<file path="src/rtl/prog_loader_pkg.sv">
// rtl/prog_loader_pkg.sv - shared loader state encoding and byte-index constants
package prog_loader_pkg;

    typedef enum logic [2:0] {
        ST_HDR   = 3'd0,
        ST_DATA  = 3'd1,
        ST_CHK   = 3'd2,
        ST_RUN   = 3'd3,
        ST_ERROR = 3'd4
    } ld_state_e;

    localparam int          BYTE_IDX_W    = 2;
    localparam logic [1:0]  BYTE_IDX_LAST = 2'd3;

endpackage

</file>
<file path="src/rtl/prog_loader_word_assembler.sv">
// rtl/prog_loader_word_assembler.sv - little-endian byte-to-word assembler with one-cycle word_valid pulse
module prog_loader_word_assembler
    import prog_loader_pkg::*;
(
    input  logic        CLK,
    input  logic        rst,
    input  logic        clear,
    input  logic        byte_valid,
    input  logic [7:0]  byte_data,
    output logic        word_valid,
    output logic [31:0] word
);

    logic [BYTE_IDX_W-1:0] byte_idx_q, byte_idx_d;
    logic [31:0]           word_q, word_d;
    logic                  word_valid_q, word_valid_d;

    // Merge the incoming byte at its lane; the completed word stays on word_q during the strobe cycle
    always_comb begin
        byte_idx_d   = byte_idx_q;
        word_d       = word_q;
        word_valid_d = 1'b0;
        if (clear) begin
            byte_idx_d = '0;
        end else if (byte_valid) begin
            if (byte_idx_q == '0) begin
                word_d = {24'd0, byte_data};
            end else begin
                word_d[{byte_idx_q, 3'b000} +: 8] = byte_data;
            end
            word_valid_d = (byte_idx_q == BYTE_IDX_LAST);
            byte_idx_d   = byte_idx_q + 2'd1;
        end
    end

    // Assembler state; reset discards any partial word
    always_ff @(posedge CLK or posedge rst) begin
        if (rst) begin
            byte_idx_q   <= '0;
            word_q       <= '0;
            word_valid_q <= 1'b0;
        end else begin
            byte_idx_q   <= byte_idx_d;
            word_q       <= word_d;
            word_valid_q <= word_valid_d;
        end
    end

    assign word_valid = word_valid_q;
    assign word       = word_q;

endmodule

</file>
<file path="src/rtl/prog_loader.sv">
// rtl/prog_loader.sv - boot loader FSM writing a byte-stream image into instruction memory (option: PROG_LOADER_CHECKSUM_EN)
module prog_loader
    import prog_loader_pkg::*;
#(
    parameter int ADDR_W      = 5,
    parameter int TIMEOUT_CYC = 1000000
) (
    input  logic              CLK,
    input  logic              rst,
    input  logic [7:0]        rx_data,
    input  logic              rx_valid,
    output logic              rx_ready,
    input  logic              reload,
    output logic              imem_we,
    output logic [ADDR_W-1:0] imem_addr,
    output logic [31:0]       imem_wdata,
    output logic              cpu_hold,
    output logic              load_done,
    output logic              load_err,
    output logic [ADDR_W:0]   words_loaded
);

    localparam int CNT_W = ADDR_W + 1;
    localparam int TMR_W = $clog2(TIMEOUT_CYC);

    ld_state_e      state_q, state_d;
    logic [CNT_W-1:0] count_q, count_d;
    logic [CNT_W-1:0] words_q, words_d;
    logic [TMR_W-1:0] timer_q, timer_d;
    logic           rx_ready_q, rx_ready_d;
    logic           cpu_hold_q, cpu_hold_d;
    logic           load_done_q, load_done_d;
    logic           load_err_q, load_err_d;

    logic           accept;
    logic           hdr_bad;
    logic           timer_exp;
    logic           last_word;
    logic           word_valid;
    logic [31:0]    word;

    assign accept    = rx_valid && rx_ready_q;
    assign hdr_bad   = (rx_data == 8'd0) || ({24'd0, rx_data} > (32'd1 << ADDR_W));
    assign timer_exp = (timer_q == TMR_W'(TIMEOUT_CYC - 1));
    assign last_word = ((words_q + CNT_W'(1)) == count_q);

    prog_loader_word_assembler u_asm (
        .CLK        (CLK),
        .rst        (rst),
        .clear      (state_q == ST_HDR),
        .byte_valid (accept && (state_q == ST_DATA)),
        .byte_data  (rx_data),
        .word_valid (word_valid),
        .word       (word)
    );

`ifdef PROG_LOADER_CHECKSUM_EN
    logic [7:0] csum_q, csum_d;

    // Running XOR over payload bytes only; cleared when a header is taken
    always_comb begin
        csum_d = csum_q;
        if (accept && (state_q == ST_HDR)) begin
            csum_d = 8'd0;
        end else if (accept && (state_q == ST_DATA)) begin
            csum_d = csum_q ^ rx_data;
        end
    end

    // Checksum register
    always_ff @(posedge CLK or posedge rst) begin
        if (rst) begin
            csum_q <= 8'd0;
        end else begin
            csum_q <= csum_d;
        end
    end
`endif

    // Next-state, counters and registered status outputs derived from the next state
    always_comb begin
        state_d = state_q;
        count_d = count_q;
        words_d = words_q;
        timer_d = timer_q;
        case (state_q)
            ST_HDR: begin
                timer_d = '0;
                if (accept) begin
                    if (hdr_bad) begin
                        state_d = ST_ERROR;
                    end else begin
                        count_d = CNT_W'(rx_data);
                        words_d = '0;
                        state_d = ST_DATA;
                    end
                end
            end
            ST_DATA: begin
                // An accepted byte always beats an expiring timer
                if (accept) begin
                    timer_d = '0;
                end else if (timer_exp) begin
                    state_d = ST_ERROR;
                end else begin
                    timer_d = timer_q + TMR_W'(1);
                end
                if (word_valid) begin
                    words_d = words_q + CNT_W'(1);
                    if (last_word) begin
                        timer_d = '0;
`ifdef PROG_LOADER_CHECKSUM_EN
                        state_d = ST_CHK;
`else
                        state_d = ST_RUN;
`endif
                    end
                end
            end
`ifdef PROG_LOADER_CHECKSUM_EN
            ST_CHK: begin
                if (accept) begin
                    timer_d = '0;
                    state_d = (rx_data == csum_q) ? ST_RUN : ST_ERROR;
                end else if (timer_exp) begin
                    state_d = ST_ERROR;
                end else begin
                    timer_d = timer_q + TMR_W'(1);
                end
            end
`endif
            ST_RUN, ST_ERROR: begin
                if (reload) begin
                    state_d = ST_HDR;
                end
            end
            default: begin
                state_d = ST_ERROR;
            end
        endcase

        rx_ready_d  = (state_d == ST_HDR) || (state_d == ST_DATA) || (state_d == ST_CHK);
        cpu_hold_d  = (state_d != ST_RUN);
        load_done_d = (state_d == ST_RUN);
        load_err_d  = (state_d == ST_ERROR);
    end

    // Loader state and registered outputs
    always_ff @(posedge CLK or posedge rst) begin
        if (rst) begin
            state_q     <= ST_HDR;
            count_q     <= '0;
            words_q     <= '0;
            timer_q     <= '0;
            rx_ready_q  <= 1'b1;
            cpu_hold_q  <= 1'b1;
            load_done_q <= 1'b0;
            load_err_q  <= 1'b0;
        end else begin
            state_q     <= state_d;
            count_q     <= count_d;
            words_q     <= words_d;
            timer_q     <= timer_d;
            rx_ready_q  <= rx_ready_d;
            cpu_hold_q  <= cpu_hold_d;
            load_done_q <= load_done_d;
            load_err_q  <= load_err_d;
        end
    end

    assign rx_ready     = rx_ready_q;
    assign imem_we      = word_valid;
    assign imem_addr    = words_q[ADDR_W-1:0];
    assign imem_wdata   = word;
    assign cpu_hold     = cpu_hold_q;
    assign load_done    = load_done_q;
    assign load_err     = load_err_q;
    assign words_loaded = words_q;

endmodule
</file>
<file path="config.mk">
export PLATFORM = ihp-sg13g2
export DESIGN_NAME = prog_loader
export DESIGN_NICKNAME = d
export VERILOG_FILES = /design/src/rtl/prog_loader_pkg.sv /design/src/rtl/prog_loader_word_assembler.sv /design/src/rtl/prog_loader.sv
export SDC_FILE = /design/constraint.sdc
export NUM_CORES = 1
export LEC_CHECK = 0
export BUFFER_PORTS_ARGS = -buffer_cell sg13g2_buf_1
export CORE_MARGIN = 20
export CORE_UTILIZATION = 41
export DETAILED_ROUTE_END_ITERATION = 12
export SKIP_LAST_GASP = 1
export SLEW_MARGIN = 5
export SYNTH_ARGS = -nofsm -noshare
export SYNTH_HDL_FRONTEND = slang
export SYNTH_HIERARCHICAL = 1
export SYNTH_SLANG_ARGS = --single-unit
</file>
<file path="constraint.sdc">
create_clock -name CLK -period 1.9 [get_ports CLK]
set_input_delay 0.095 -clock CLK [delete_from_list [all_inputs] [get_ports CLK]]
set_output_delay 0.095 -clock CLK [all_outputs]
set_load 0.03 [all_outputs]
</file>
**Yosys cells after proc, flatten, opt, wreduce, memory -nomap -nowiden**

Index checks and enable logic that the tools add are counted.

- Add/sub/neg operators: 4
- Order comparisons: 1
- Equality and inequality tests: 14
- Shifts and indexed selects: 2
- Multiplexer cells: 23
- Bitwise operators: 2
- Reduce and logical (&&, ||, !) cells: 15

Operators by type and width:

| operator | count |
|---|---|
| $mux 20 | 4 |
| $pmux 20 s2 | 1 |
| $bwmux 32 | 1 |
| $mux 32 | 1 |
| $shift 8x7->32 const A | 1 |
| $shiftx 8x7->32 | 1 |
| $mux 3 | 7 |
| $add 20x1->20 const B | 1 |
| $eq 20x20->1 const B | 1 |
| $mux 6 | 3 |
| $pmux 6 s2 | 1 |
| $eq 3x2->1 const B | 3 |
| $pmux 3 s3 | 1 |
| $gt 8x6->1 const B | 1 |
| $logic_not 8->1 | 1 |
| $neg 5->7 | 1 |
| $add 6x1->6 const B | 1 |
| $eq 3x1->1 const B | 2 |
| $eq 3x3->1 const B | 2 |
| $eq 6x6->1 | 1 |
| $logic_not 3->1 | 2 |
| $mux 2 | 2 |
| $ne 2x2->1 const B | 2 |
| $reduce_and 4->1 | 1 |
| 13 further kinds | 19 |

- Flip-flop bits (word level): 74
- Input bits: 12
- Output and inout bits: 48
- Word-level logic and storage cells: 72

**Logic depth before layout (Yosys ltp)**

Gate-level depths: netlist of run 1.

- Word-level depth: 9
- Mapped depth: 9

**Cells and area by module**

Netlist of run 1, hierarchy kept.

Modules (own cells, without submodules):

| module | instances | cells each | area an instance (um2) | seq. area each (um2) |
|---|---|---|---|---|
| prog_loader | 1 | 254 | 3,951.5 | 1,812.6 |
| prog_loader_word_assembler | 1 | 126 | 2,817.8 | 1,714.6 |

**Least setup slack after synthesis of run 1**

OpenSTA, ideal clock, no wires.

- Kind: reg2reg
- Start: reg load_done (netlist name)
- End: reg u_asm.word_q[10] (netlist: u_asm/word[10])
- Library setup time: 0.122 ns
- Arrival: 1.362 ns
- Setup slack: 0.416 ns
- Stages on the path, launching flop included: 9
- Buffers on the path: 3
- Clock period less this slack: 1.484 ns
- Cells stage by stage: dfrbpq_1 -> or2_1 -> buf_1 -> buf_1 -> nor2_1 -> nand2b_2 -> buf_4 -> nor2_2 -> mux2_1

RTL lines:

| what | line | text |
|---|---|---|
| end signal: assignment | prog_loader_word_assembler.sv:44 | `word_q <= word_d;` |
| end: declaration | prog_loader_word_assembler.sv:15 | `logic [31:0] word_q, word_d;` |

**Worst setup path in the final report of run 1**

- Start: reg words_q[1] (netlist: words_loaded[1])
- End: reg timer_q[17]

- Word-level cells in the longest chain between the ends: 5

Ends and longest elaborated chain:

| what | line | text |
|---|---|---|
| start: declaration | prog_loader.sv:28 | `logic [CNT_W-1:0] words_q, words_d;` |
| start signal: assignment | prog_loader.sv:162 | `words_q <= words_d;` |
| $add 6x1->6 | prog_loader.sv:45 | `assign last_word = ((words_q + CNT_W'(1)) == count_q);` |
| $eq 6x6->1 | prog_loader.sv:45 |  |
| $mux 20 | prog_loader.sv:110 | `if (last_word) begin` |
| $mux 20 | prog_loader.sv:108 | `if (word_valid) begin` |
| $pmux 20 s2 | prog_loader.sv:86 | `case (state_q)` |
| end signal: assignment | prog_loader.sv:163 | `timer_q <= timer_d;` |
| end: declaration | prog_loader.sv:29 | `logic [TMR_W-1:0] timer_q, timer_d;` |

Every way passes these cells.
A chain may end at the register's enable or synchronous reset.

==> summary.txt, run 1 <==
Timing
  • Setup tns final: 0 ns
  • Final setup vio count: 0
  • Worst-margin pin slew: 0.429 ns
  • Crit share post-route: 0.841
  • Skew final: 0.00717 ns
  • Hold Fails Final Rpt: 0
  • Max-fanout violation count: 1
  • Max Slew Vio Count: 0
  • Fmax: 626 MHz
  • Final worst path period need: 1.60 ns
  • Max_slew headroom: 0.829
  • RSZ-0062 raised after global routing: false

Clocking
  • Clock transition at the registers of the reported paths: 0.03 ns
  • CTS tree: done
  • Root Driver: buf_4
  • Post-CTS resize count: 0
  • CTS H-tree lvls: 4
  • CTS Buffer Depth: 2
  • CTS buffer count: 17
  • Worst skew pair latency: 0.34 ns
  • Cts hold-fix bufs: 1
  • # clock sinks: 72
  • Post-CTS Setup Inserts: 0

GRT
  • Initial antenna violation count: 0
  • Congestion Overflow GR: 0
  • GRT Total Usage: 0.0639
  • Vias in the first global route: 3150
  • First-pass GRT wire length: 20500 µm
  • Largest net degree at the start of global routing: 17

Placed design
  • RD Place Congestion: 0.520
  • IO buf count: 59
  • Placed Cells: 451
  • DP Area: 0.00723 mm²
  • HPWL after DPL: 9940 µm

Yosys
  • Post-synthesis compound-gate area fraction: 0.0852
  • Mapped Cells: 380
  • Proportion of synthesized area in mux cells: 0.0804
  • Simple logic cell fraction of the synthesized area: 0.241
  • Top area cells in the synthesized netlist: dfrbpq_1 52%, mux2_1 8.0%, nand3_1 5.1%, o21ai_1 4.4%, nand3b_1 2.4%
  • Syn. warnings: 4
  • Largest family of logic cells by synthesized area: simple AND/OR/NAND/NOR gates
  • Synthesized net count: 392
  • Distinct cell type count of the synthesized netlist: 36
  • Largest area contributor in the netlist: dfrbpq_1
  • XOR/XNOR Fraction of Synth Area: 0.0236
  • Netlist Area Pre-Place: 0.00677 mm²
  • Post-synth top area share: 0.521
  • Mean area per synthesized cell: 17.8 µm²
  • Register area share after synthesis: 0.521
  • Synth Register Bits: 72

Outcome
  • Status: complete, but fails checks
  • Failing checks: fanout limit

Detailed routing
  • # DRC: 0
  • Drt pass-1 iters: 4
  • Drt via density: 6.40
  • Via count: 3054
  • Metal3 wire len: 5830 µm
  • Post-DRT Antenna Nets: 0
  • Final WL: 13000 µm
  • Wire length on Metal4: 304 µm
  • Metal2 WL: 6890 µm
  • 1st-iter DRT viols: 109
  • WL per Instance: 27.3 µm

Finish
  • Cell area after layout: 0.00768 mm²
  • Commonest non-fill, non-tap cell in the layout: buf_1
  • Final non-filler cell total: 477
  • Fin nets: 483
  • Most frequent cells in the layout: 93 x buf_1, 72 x dfrbpq_1, 38 x nand3_1
  • Ratio of cells with drive above 1 in the final layout: 0.0566
  • Area delta synth->final: 13.5%
  • N_diodes: 0

Die
  • Starting Density: 0.423
  • Die Ht: 168 µm
  • Die area: 0.0284 mm²
  • # IOs: 60
  • Num rows: 33
  • Core footprint: 0.0160 mm²
  • Tap Count: 0
  • DIE WIDTH: 168 µm

Setup path
  • WP data required: 2.10 ns
  • Worst Path Arrival: 1.80 ns
  • CP max-delay cell: or4_1
  • Setup Crit Path Kind: flip-flop to flip-flop
  • CP endpoint kind: flip-flop
  • Critical path launch point type: flip-flop
  • Worst path cell trace: buf_1 > and4_2 > nand2_2 > xnor2_1 > or4_1 > nand2_2 > buf_1 > o21ai_1
  • Max incr delay on CP: 0.31 ns
  • Worst Path Max Fanout: 8

Power
  • Leakage dissipation: 561 nW
  • PD cells: 595 mW/mm²
  • Worst IR drop on VDD: 0.00383 V

Min path
  • Worst hold path type: input port to flip-flop

Job
  • Max Cap Viol: 0
[power by group]
part,internal [W],switching (W)
logic,0.000321,0.000602
clock network,0.000647,0.000415
registers,0.00244,0.000146
total,0.00341,0.00116
[registers in the layout (all words and copies together), names as in the netlist]
signal	cells
load_done	1
state_q	1
u_asm/byte_idx_q	2
words_loaded	6
u_asm/word_valid	1
load_err	1
rx_ready	1
count_q	6
timer_q	20
cpu_hold	1
u_asm/word	32
[routing by layer]
| metal | track usage | up-vias | part of all wire |
|---|---|---|---|
| Metal5 | 0 | - | 0 |
| Metal3 | 0.101 | 61 | 0.45 |
| Metal1 | - | 1594 | - |
| Metal4 | 0 | 0 | 0.023 |
| Metal2 | 0.162 | 1399 | 0.53 |
[path summary, 6_finish.rpt]
| check | start | end | slack (ns) | cells past startpoint |
|---|---|---|---|---|
| max | words_loaded[1] | timer_q[17] | 0.30 | 8 |
| max in group asynchronous | rst | timer_q[3] | 1.25 | 4 |
| min | rx_data[4] | u_asm/word[4] | 0.03 | 2 |
| min in group asynchronous | rst | state_q[0] | 0.10 | 2 |
| min reg2reg | timer_q[5] | timer_q[5] | 0.28 | 2 |
| max reg2reg | words_loaded[1] | timer_q[17] | 0.30 | 8 |
[metrics by stage]
stage | setup WS [ns] | utilization | power, W | hold WS (ns)
6_report | 0.302 | 0.481 | 0.00458 | 0.0271
5_1_grt | 0.171 | 0.481 | 0.00478 | 0.0139
4_1_cts | 0.295 | 0.481 | 0.00461 | 0.0241
3_5_place_dp | 0.338 | 0.452 | 0.00355 | 0.280
3_3_place_gp | 0.343 | 0.452 | 0.00353 | 0.278
2_1_floorplan | 0.416 | - | 0.00326 | 0.224
[cells in the mapped netlist]
| cell type | count |
|---|---|
| or3_1 | 3 |
| nor2_2 | 2 |
| buf_4 | 4 |
| nand3_1 | 38 |
| and2_1 | 18 |
| dfrbpq_1 | 72 |
| nor4_1 | 5 |
| a21oi_1 | 12 |
| o21ai_1 | 33 |
| or4_1 | 4 |
| nor3_1 | 10 |
| buf_8 | 1 |
| nand4_1 | 11 |
| and3_1 | 8 |
| nor4_2 | 1 |
| nor3_2 | 2 |
| nor2_1 | 10 |
| nand2b_2 | 1 |
| nand3b_1 | 13 |
| buf_2 | 4 |
| a22oi_1 | 7 |
| nor2b_1 | 3 |
| and4_1 | 2 |
| nand2_2 | 2 |
| nor2b_2 | 1 |
| xor2_1 | 7 |
| or2_1 | 2 |
| inv_1 | 22 |
| buf_1 | 13 |
| and4_2 | 1 |
| a21o_1 | 5 |
| mux2_1 | 30 |
| a221oi_1 | 2 |
| nand2_1 | 22 |
| xnor2_1 | 4 |
| nand2b_1 | 5 |
[cell families after synthesis]
| family | after synthesis |
|---|---|
| and+or+nand+nor | 164 |
| xor gates and xnor gates | 11 |
| buffers and inverters | 44 |
| AOI/OAI and AO/OA | 59 |
| muxes | 30 |
| DFF | 72 |
[layout make-up]
class / count / area (µm²)
clock buffers: 17 / 392
repair buffers: 94 / 691
multi-input cells: 264 / 2910
clock inverters: 8 / 43.5
flip-flops and latches: 72 / 3530
inverters: 22 / 120
fillers: 907 / 8300
[critical path, delay by kind of cell, from the launching register on]
| family | cells | cell delay [ns] |
|---|---|---|
| DFF | 1 | 0.19 |
| AOI/OAI and AO/OA | 1 | 0.13 |
| xor gates and xnor gates | 1 | 0.12 |
| buffers and inverters | 2 | 0.32 |
| and+or+nand+nor | 4 | 0.72 |
No activity file was read; power rests on OpenSTA's default activity.
==> inputs of run 2 (changes only) <==
ABC_AREA = 1   (was not set)
clock period = 1.5 ns   (was 1.9 ns; I/O delays follow)
==> summary.txt, run 2 <==
Min path
  • Worst hold path type: input port to flip-flop

Yosys
  • Synthesized net count: 408
  • Post-synth top area share: 0.557
  • Mapped Cells: 396
  • Syn. warnings: 4
  • Netlist Area Pre-Place: 0.00634 mm²
  • Register area share after synthesis: 0.557
  • Ys flop type: dfrbpq_1
  • Mean area per synthesized cell: 16.0 µm²
  • Distinct cell type count of the synthesized netlist: 29
  • Synth top cells by count: 94 x nand2_1, 72 x dfrbpq_1, 43 x inv_1
  • Largest area contributor in the netlist: dfrbpq_1
  • Top area cells in the synthesized netlist: dfrbpq_1 56%, nand2_1 11%, o21ai_1 5.3%, nand3_1 4.6%, inv_1 3.7%
  • Top-count cell post-synth: nand2_1
  • Synth Register Bits: 72

Placed design
  • HPWL after DPL: 9380 µm
  • Placed Cells: 480
  • RD Place Congestion: 0.559
  • IO buf count: 59

Clocking
  • CTS Buffer Depth: 2
  • CTS H-tree lvls: 4
  • CTS tree: done
  • # clock sinks: 72
  • Worst skew pair latency: 0.34 ns
  • CTS buffer count: 17
  • Root Driver: buf_4
  • Clock transition at the registers of the reported paths: 0.03 ns

Finish
  • Commonest non-fill, non-tap cell in the layout: buf_1
  • Fin nets: 535
  • Most frequent cells in the layout: 115 x buf_1, 91 x nand2_1, 67 x dfrbpq_1
  • N_diodes: 0
  • Number of flip-flops in the largest register: 32
  • Area delta synth->final: 19.9%
  • Post-Route Utilization: 0.507
  • Final non-filler cell total: 529
  • Ratio of cells with drive above 1 in the final layout: 0.0964

Setup path
  • Setup Crit Path Kind: flip-flop to flip-flop
  • CP endpoint kind: flip-flop
  • Critical path launch point type: flip-flop
  • Cell family with most CP delay: buffers and inverters
  • Max incr delay on CP: 0.20 ns
  • CP max-delay cell: dfrbpq_2
  • Worst Path Arrival: 1.68 ns
  • Worst path cell trace: nand3_1 > nor2_2 > buf_1 > nand2_1 > xnor2_1 > buf_1 > buf_1 > buf_1 > buf_1 > buf_1 > buf_1 > buf_1 > inv_1 > o21ai_1
  • Most common cell on crit path: buf_1
  • WP buf/inv: 9
  • WP data required: 1.70 ns
  • Worst Path Max Fanout: 5

Power
  • PD cells: 741 mW/mm²
  • Worst IR drop on VDD: 0.00791 V
  • Leakage dissipation: 497 nW

Die
  • Die area: 0.0270 mm²
  • # IOs: 60
  • Starting Density: 0.423
  • Core footprint: 0.0150 mm²
  • Die Ht: 164 µm
  • DIE WIDTH: 164 µm
  • Num rows: 32
  • Tap Count: 0

Detailed routing
  • Via count: 3039
  • Drt via density: 5.74
  • 1st-iter DRT viols: 125
  • Highest metal used: Metal4
  • Metal3 wire len: 5880 µm
  • WL per Instance: 23.6 µm
  • # DRC: 0
  • Final WL: 12500 µm
  • Drt pass-1 iters: 4
  • Wire length on Metal4: 110 µm
  • Post-DRT Antenna Nets: 0
  • Metal2 WL: 6490 µm

Timing
  • Crit share post-route: 0.987
  • Setup tns final: 0 ns
  • Final worst path period need: 1.48 ns
  • Hold Fails Final Rpt: 0
  • RSZ-0062 raised after global routing: true
  • Worst-margin pin slew: 0.243 ns
  • Max Slew Vio Count: 0
  • Final setup vio count: 0
  • Skew final: 0.00717 ns
  • Max_slew headroom: 0.903
  • Max-fanout violation count: 1
  • Fmax: 675 MHz

Job
  • Max Cap Viol: 0

GRT
  • GRT Total Usage: 0.0639
  • Congestion Overflow GR: 0
  • Vias in the first global route: 3043
  • Initial antenna violation count: 0
  • Largest net degree at the start of global routing: 17
  • First-pass GRT wire length: 19000 µm

Outcome
  • Status: complete, but fails checks
  • Failing checks: fanout limit
==> run 2: cell types whose count changed after synthesis, moves of 5 or more <==
cell / delta
and3_1: -8
mux2_1: -25
nand3_1: -6
xor2_1: -7
and2_1: -15
buf_1: -5
nand2_1: +72
nand3b_1: -12
nor2_1: +12
inv_1: +21
xnor2_1: +7
==> run 2: metal layers <==
layer | vias up | track usage
Metal5 | - | 0
Metal4 | 0 | 0
Metal3 | 37 | 0.112
Metal2 | 1403 | 0.147
Metal1 | 1599 | -
==> run 2: report_power, final <==
part           internal [W]  switching [W]
clock              0.000819       0.000522
combinational      0.000409       0.000717
sequential          0.00302       0.000145
==> run 2: final timing paths <==
kind,start,end,slack (ns),cells after the start
setup / recovery,words_loaded[1],words_loaded[5],0.02,14
hold / removal,rx_data[7],u_asm/word[31],0.008,3
setup reg to reg,words_loaded[1],words_loaded[5],0.02,14
hold reg to reg,u_asm/word[19],u_asm/word[19],0.29,2
max in group asynchronous,rst,timer_q[8],1.01,4
min in group asynchronous,rst,u_asm/word_valid,0.02,2
==> run 2: cell families (layout without fill, tap and decap cells) <==
logic type / Yosys count / in the layout / share of synthesized area
muxes: 5 / 5 / 0.0143
DFF: 72 / 72 / 0.557
and+or+nand+nor: 194 / 194 / 0.257
buffers and inverters: 61 / 194 / 0.0687
AOI/OAI and AO/OA: 53 / 53 / 0.0781
xor gates and xnor gates: 11 / 11 / 0.0252
==> run 2: area by class of cell <==
cell class	count	area, µm²
fill	869	7380
sequential	72	3540
multi-input combinational	263	2400
timing repair buffer	122	949
clock buffer	17	392
inverter	47	274
clock inverter	8	43.5
==> run 2: what timing repair did <==
action | 4_1_cts | 5_1_grt
endpoints found under the setup margin | 0 | 20
resized for setup | 0 | 12
hold buffers | 3 | 0
setup buffers | 0 | 21
endpoints found under the hold margin | 8 | 0
==> run 2: per-stage QoR <==
stage	cell area [µm²]	hold slack [ns]	total power (W)	setup slack (ns)
after global placement	6890	0.276	0.00416	0.0686
after detailed placement	6890	0.280	0.00419	0.0134
final	7600	0.00781	0.00563	0.0189
after global routing	7600	0.00379	0.00587	-0.123
after floorplan	6340	0.178	0.00387	0.0443
after CTS	7370	0.00574	0.00554	0.00600
==> run 2: worst reg2reg max path, stage by stage (launching register included) <==
cell and delay, ns:
dfrbpq_2 0.20, nand3_1 0.13, nor2_2 0.10, buf_1 0.08, nand2_1 0.06, xnor2_1 0.13
buf_1 0.10, buf_1 0.07, buf_1 0.06, buf_1 0.07, buf_1 0.08, buf_1 0.08
buf_1 0.07, inv_1 0.03, o21ai_1 0.09
==> inputs of run 3 (changes only) <==
GPL_TIMING_DRIVEN = 0   (was not set)
==> summary.txt, run 3 (synthesis results as in run 2) <==
Power
  • Total power: 0.00577 W
  • Worst IR drop on VDD: 0.00799 V
  • Reg power frac: 0.547
  • Leakage dissipation: 477 nW
  • Comb pwr share: 0.221
  • Sw Ratio: 0.245
  • Clock Power Share: 0.231
  • PD cells: 720 mW/mm²
  • P_int: 0.00435 W
  • Reported net switching power: 0.00142 W

Setup path
  • Max incr delay on CP: 0.20 ns
  • WP data required: 1.71 ns
  • Most common cell on crit path: buf_1
  • CP endpoint kind: flip-flop
  • WP buf/inv: 12
  • Worst Path Arrival: 1.66 ns
  • Cell family with most CP delay: buffers and inverters
  • Setup Crit Path Kind: flip-flop to flip-flop
  • Worst Path Max Fanout: 8
  • CP max-delay cell: dfrbpq_2
  • Worst path cell trace: nor2_2 > inv_2 > buf_8 > buf_8 > nor3_2 > buf_1 > buf_1 > buf_1 > buf_1 > buf_1 > buf_1 > buf_1 > buf_1 > buf_1 > a21oi_1 > nand3_1
  • Critical path launch point type: flip-flop

Detailed routing
  • Post-DRT Antenna Nets: 0
  • Drt via density: 5.65
  • Final WL: 13200 µm
  • 1st-iter DRT viols: 129
  • Drt pass-1 iters: 4
  • # DRC: 0
  • Via count: 3179
  • WL per Instance: 23.4 µm

Clocking
  • # clock sinks: 72
  • CTS H-tree lvls: 4
  • CTS buffer count: 17
  • Worst skew pair latency: 0.33 ns
  • CTS Buffer Depth: 2
  • Root Driver: buf_4
  • CTS tree: done
  • Clock transition at the registers of the reported paths: 0.03 ns

Job
  • Max Cap Viol: 0

Die
  • Core footprint: 0.0150 mm²
  • Starting Density: 0.423
  • Num rows: 32
  • Die area: 0.0270 mm²
  • DIE WIDTH: 164 µm
  • Tap Count: 0
  • # IOs: 60
  • Die Ht: 164 µm

GRT
  • First-pass GRT wire length: 19700 µm
  • Initial antenna violation count: 0
  • Vias in the first global route: 3072
  • Congestion Overflow GR: 0
  • GRT Total Usage: 0.0660
  • Largest net degree at the start of global routing: 17

Timing
  • Max Slew Vio Count: 0
  • Skew final: 0.00851 ns
  • Hold Fails Final Rpt: 0
  • Fmax: 691 MHz
  • Max-fanout violation count: 1
  • Setup tns final: 0 ns
  • RSZ-0062 raised after global routing: true
  • Worst-margin pin slew: 0.276 ns
  • Max_slew headroom: 0.890
  • Final setup vio count: 0
  • Crit share post-route: 0.965
  • Final worst path period need: 1.45 ns

Finish
  • Ratio of cells with drive above 1 in the final layout: 0.131
  • N_diodes: 0
  • Commonest non-fill, non-tap cell in the layout: buf_1
  • Fin nets: 569
  • Number of flip-flops in the largest register: 32
  • Most frequent cells in the layout: 135 x buf_1, 90 x nand2_1, 64 x dfrbpq_1
  • Area delta synth->final: 26.4%
  • Layout fillers: 857

Outcome
  • Failing checks: fanout limit
  • Status: complete, but fails checks

Min path
  • Worst hold path type: input port to flip-flop

Placed design
  • IO buf count: 59
  • HPWL after DPL: 9450 µm
  • RD Place Congestion: 0.552
==> run 3: cell types whose count changed in the layout (fill, tap and decap cells not counted), sizes merged <==
cell / change
buf: +34
==> run 3: metal layers <==
metal	global-route usage	part of all wire	wire length, µm	vias to the layer above
Metal1	-	-	-	1676
Metal5	0	0.0017	22	-
Metal3	0.112	0.45	6000	76
Metal4	0.000852	0.035	468	2
Metal2	0.156	0.51	6710	1425
==> run 3: path summary, 6_finish.rpt <==
check,from,end,slack [ns],depth (start not counted)
max in group asynchronous,rst,u_asm/word[15],0.83,5
hold / removal,rx_data[2],u_asm/word[2],0.02,3
hold reg to reg,u_asm/word[16],u_asm/word[16],0.29,2
min in group asynchronous,rst,u_asm/word[9],0.11,3
setup / recovery,load_err,state_q[0],0.05,16
setup reg to reg,load_err,state_q[0],0.05,16
==> run 3: stage by stage <==
step                setup WS (ns)  cells  instance area (µm²)   util  hold slack, ns
floorplan                  0.0443    396                 6340      -           0.178
global placement           -0.132    455                 6770  0.452           0.277
detailed placement         -0.282    479                 6940  0.463           0.283
CTS                       0.00103    528                 7620  0.509         0.00698
global route              -0.0566    563                 8010  0.535         0.00208
finish                     0.0519    563                 8010  0.535          0.0242
==> run 3: cell type report <==
type | instances | area [µm²] | area share
clock buffers | 17 | 392 | 0.0489
multi-input cells | 263 | 2420 | 0.302
clock inverters | 8 | 43.5 | 0.00544
inverters | 47 | 278 | 0.0347
plain buffers | 14 | 191 | 0.0238
flip-flops and latches | 72 | 3540 | 0.442
repair buffers | 142 | 1140 | 0.143
==> run 3: repair_timing <==
action,in CTS,in global routing
hold endpoints to repair,9,0
pin swaps,4,16
gates resized for setup,13,25
setup endpoints to repair,48,50
hold buffers,3,0
setup buffers,21,35
==> run 3: worst min-delay path, stage by stage <==
cell and delay [ns]:
buf_1 0.13, inv_1 0.05, o21ai_1 0.06
==> run 3: power by group through the flow <==
stage | combinational (W) | sequential [W] | clock (W)
after global routing | 0.00138 | 0.00318 | 0.00145
after detailed placement | 0.00103 | 0.00318 | 0
after floorplan | 0.000561 | 0.00331 | 0
after CTS | 0.00109 | 0.00316 | 0.00137
after global placement | 0.000979 | 0.00318 | 0
final | 0.00128 | 0.00316 | 0.00134
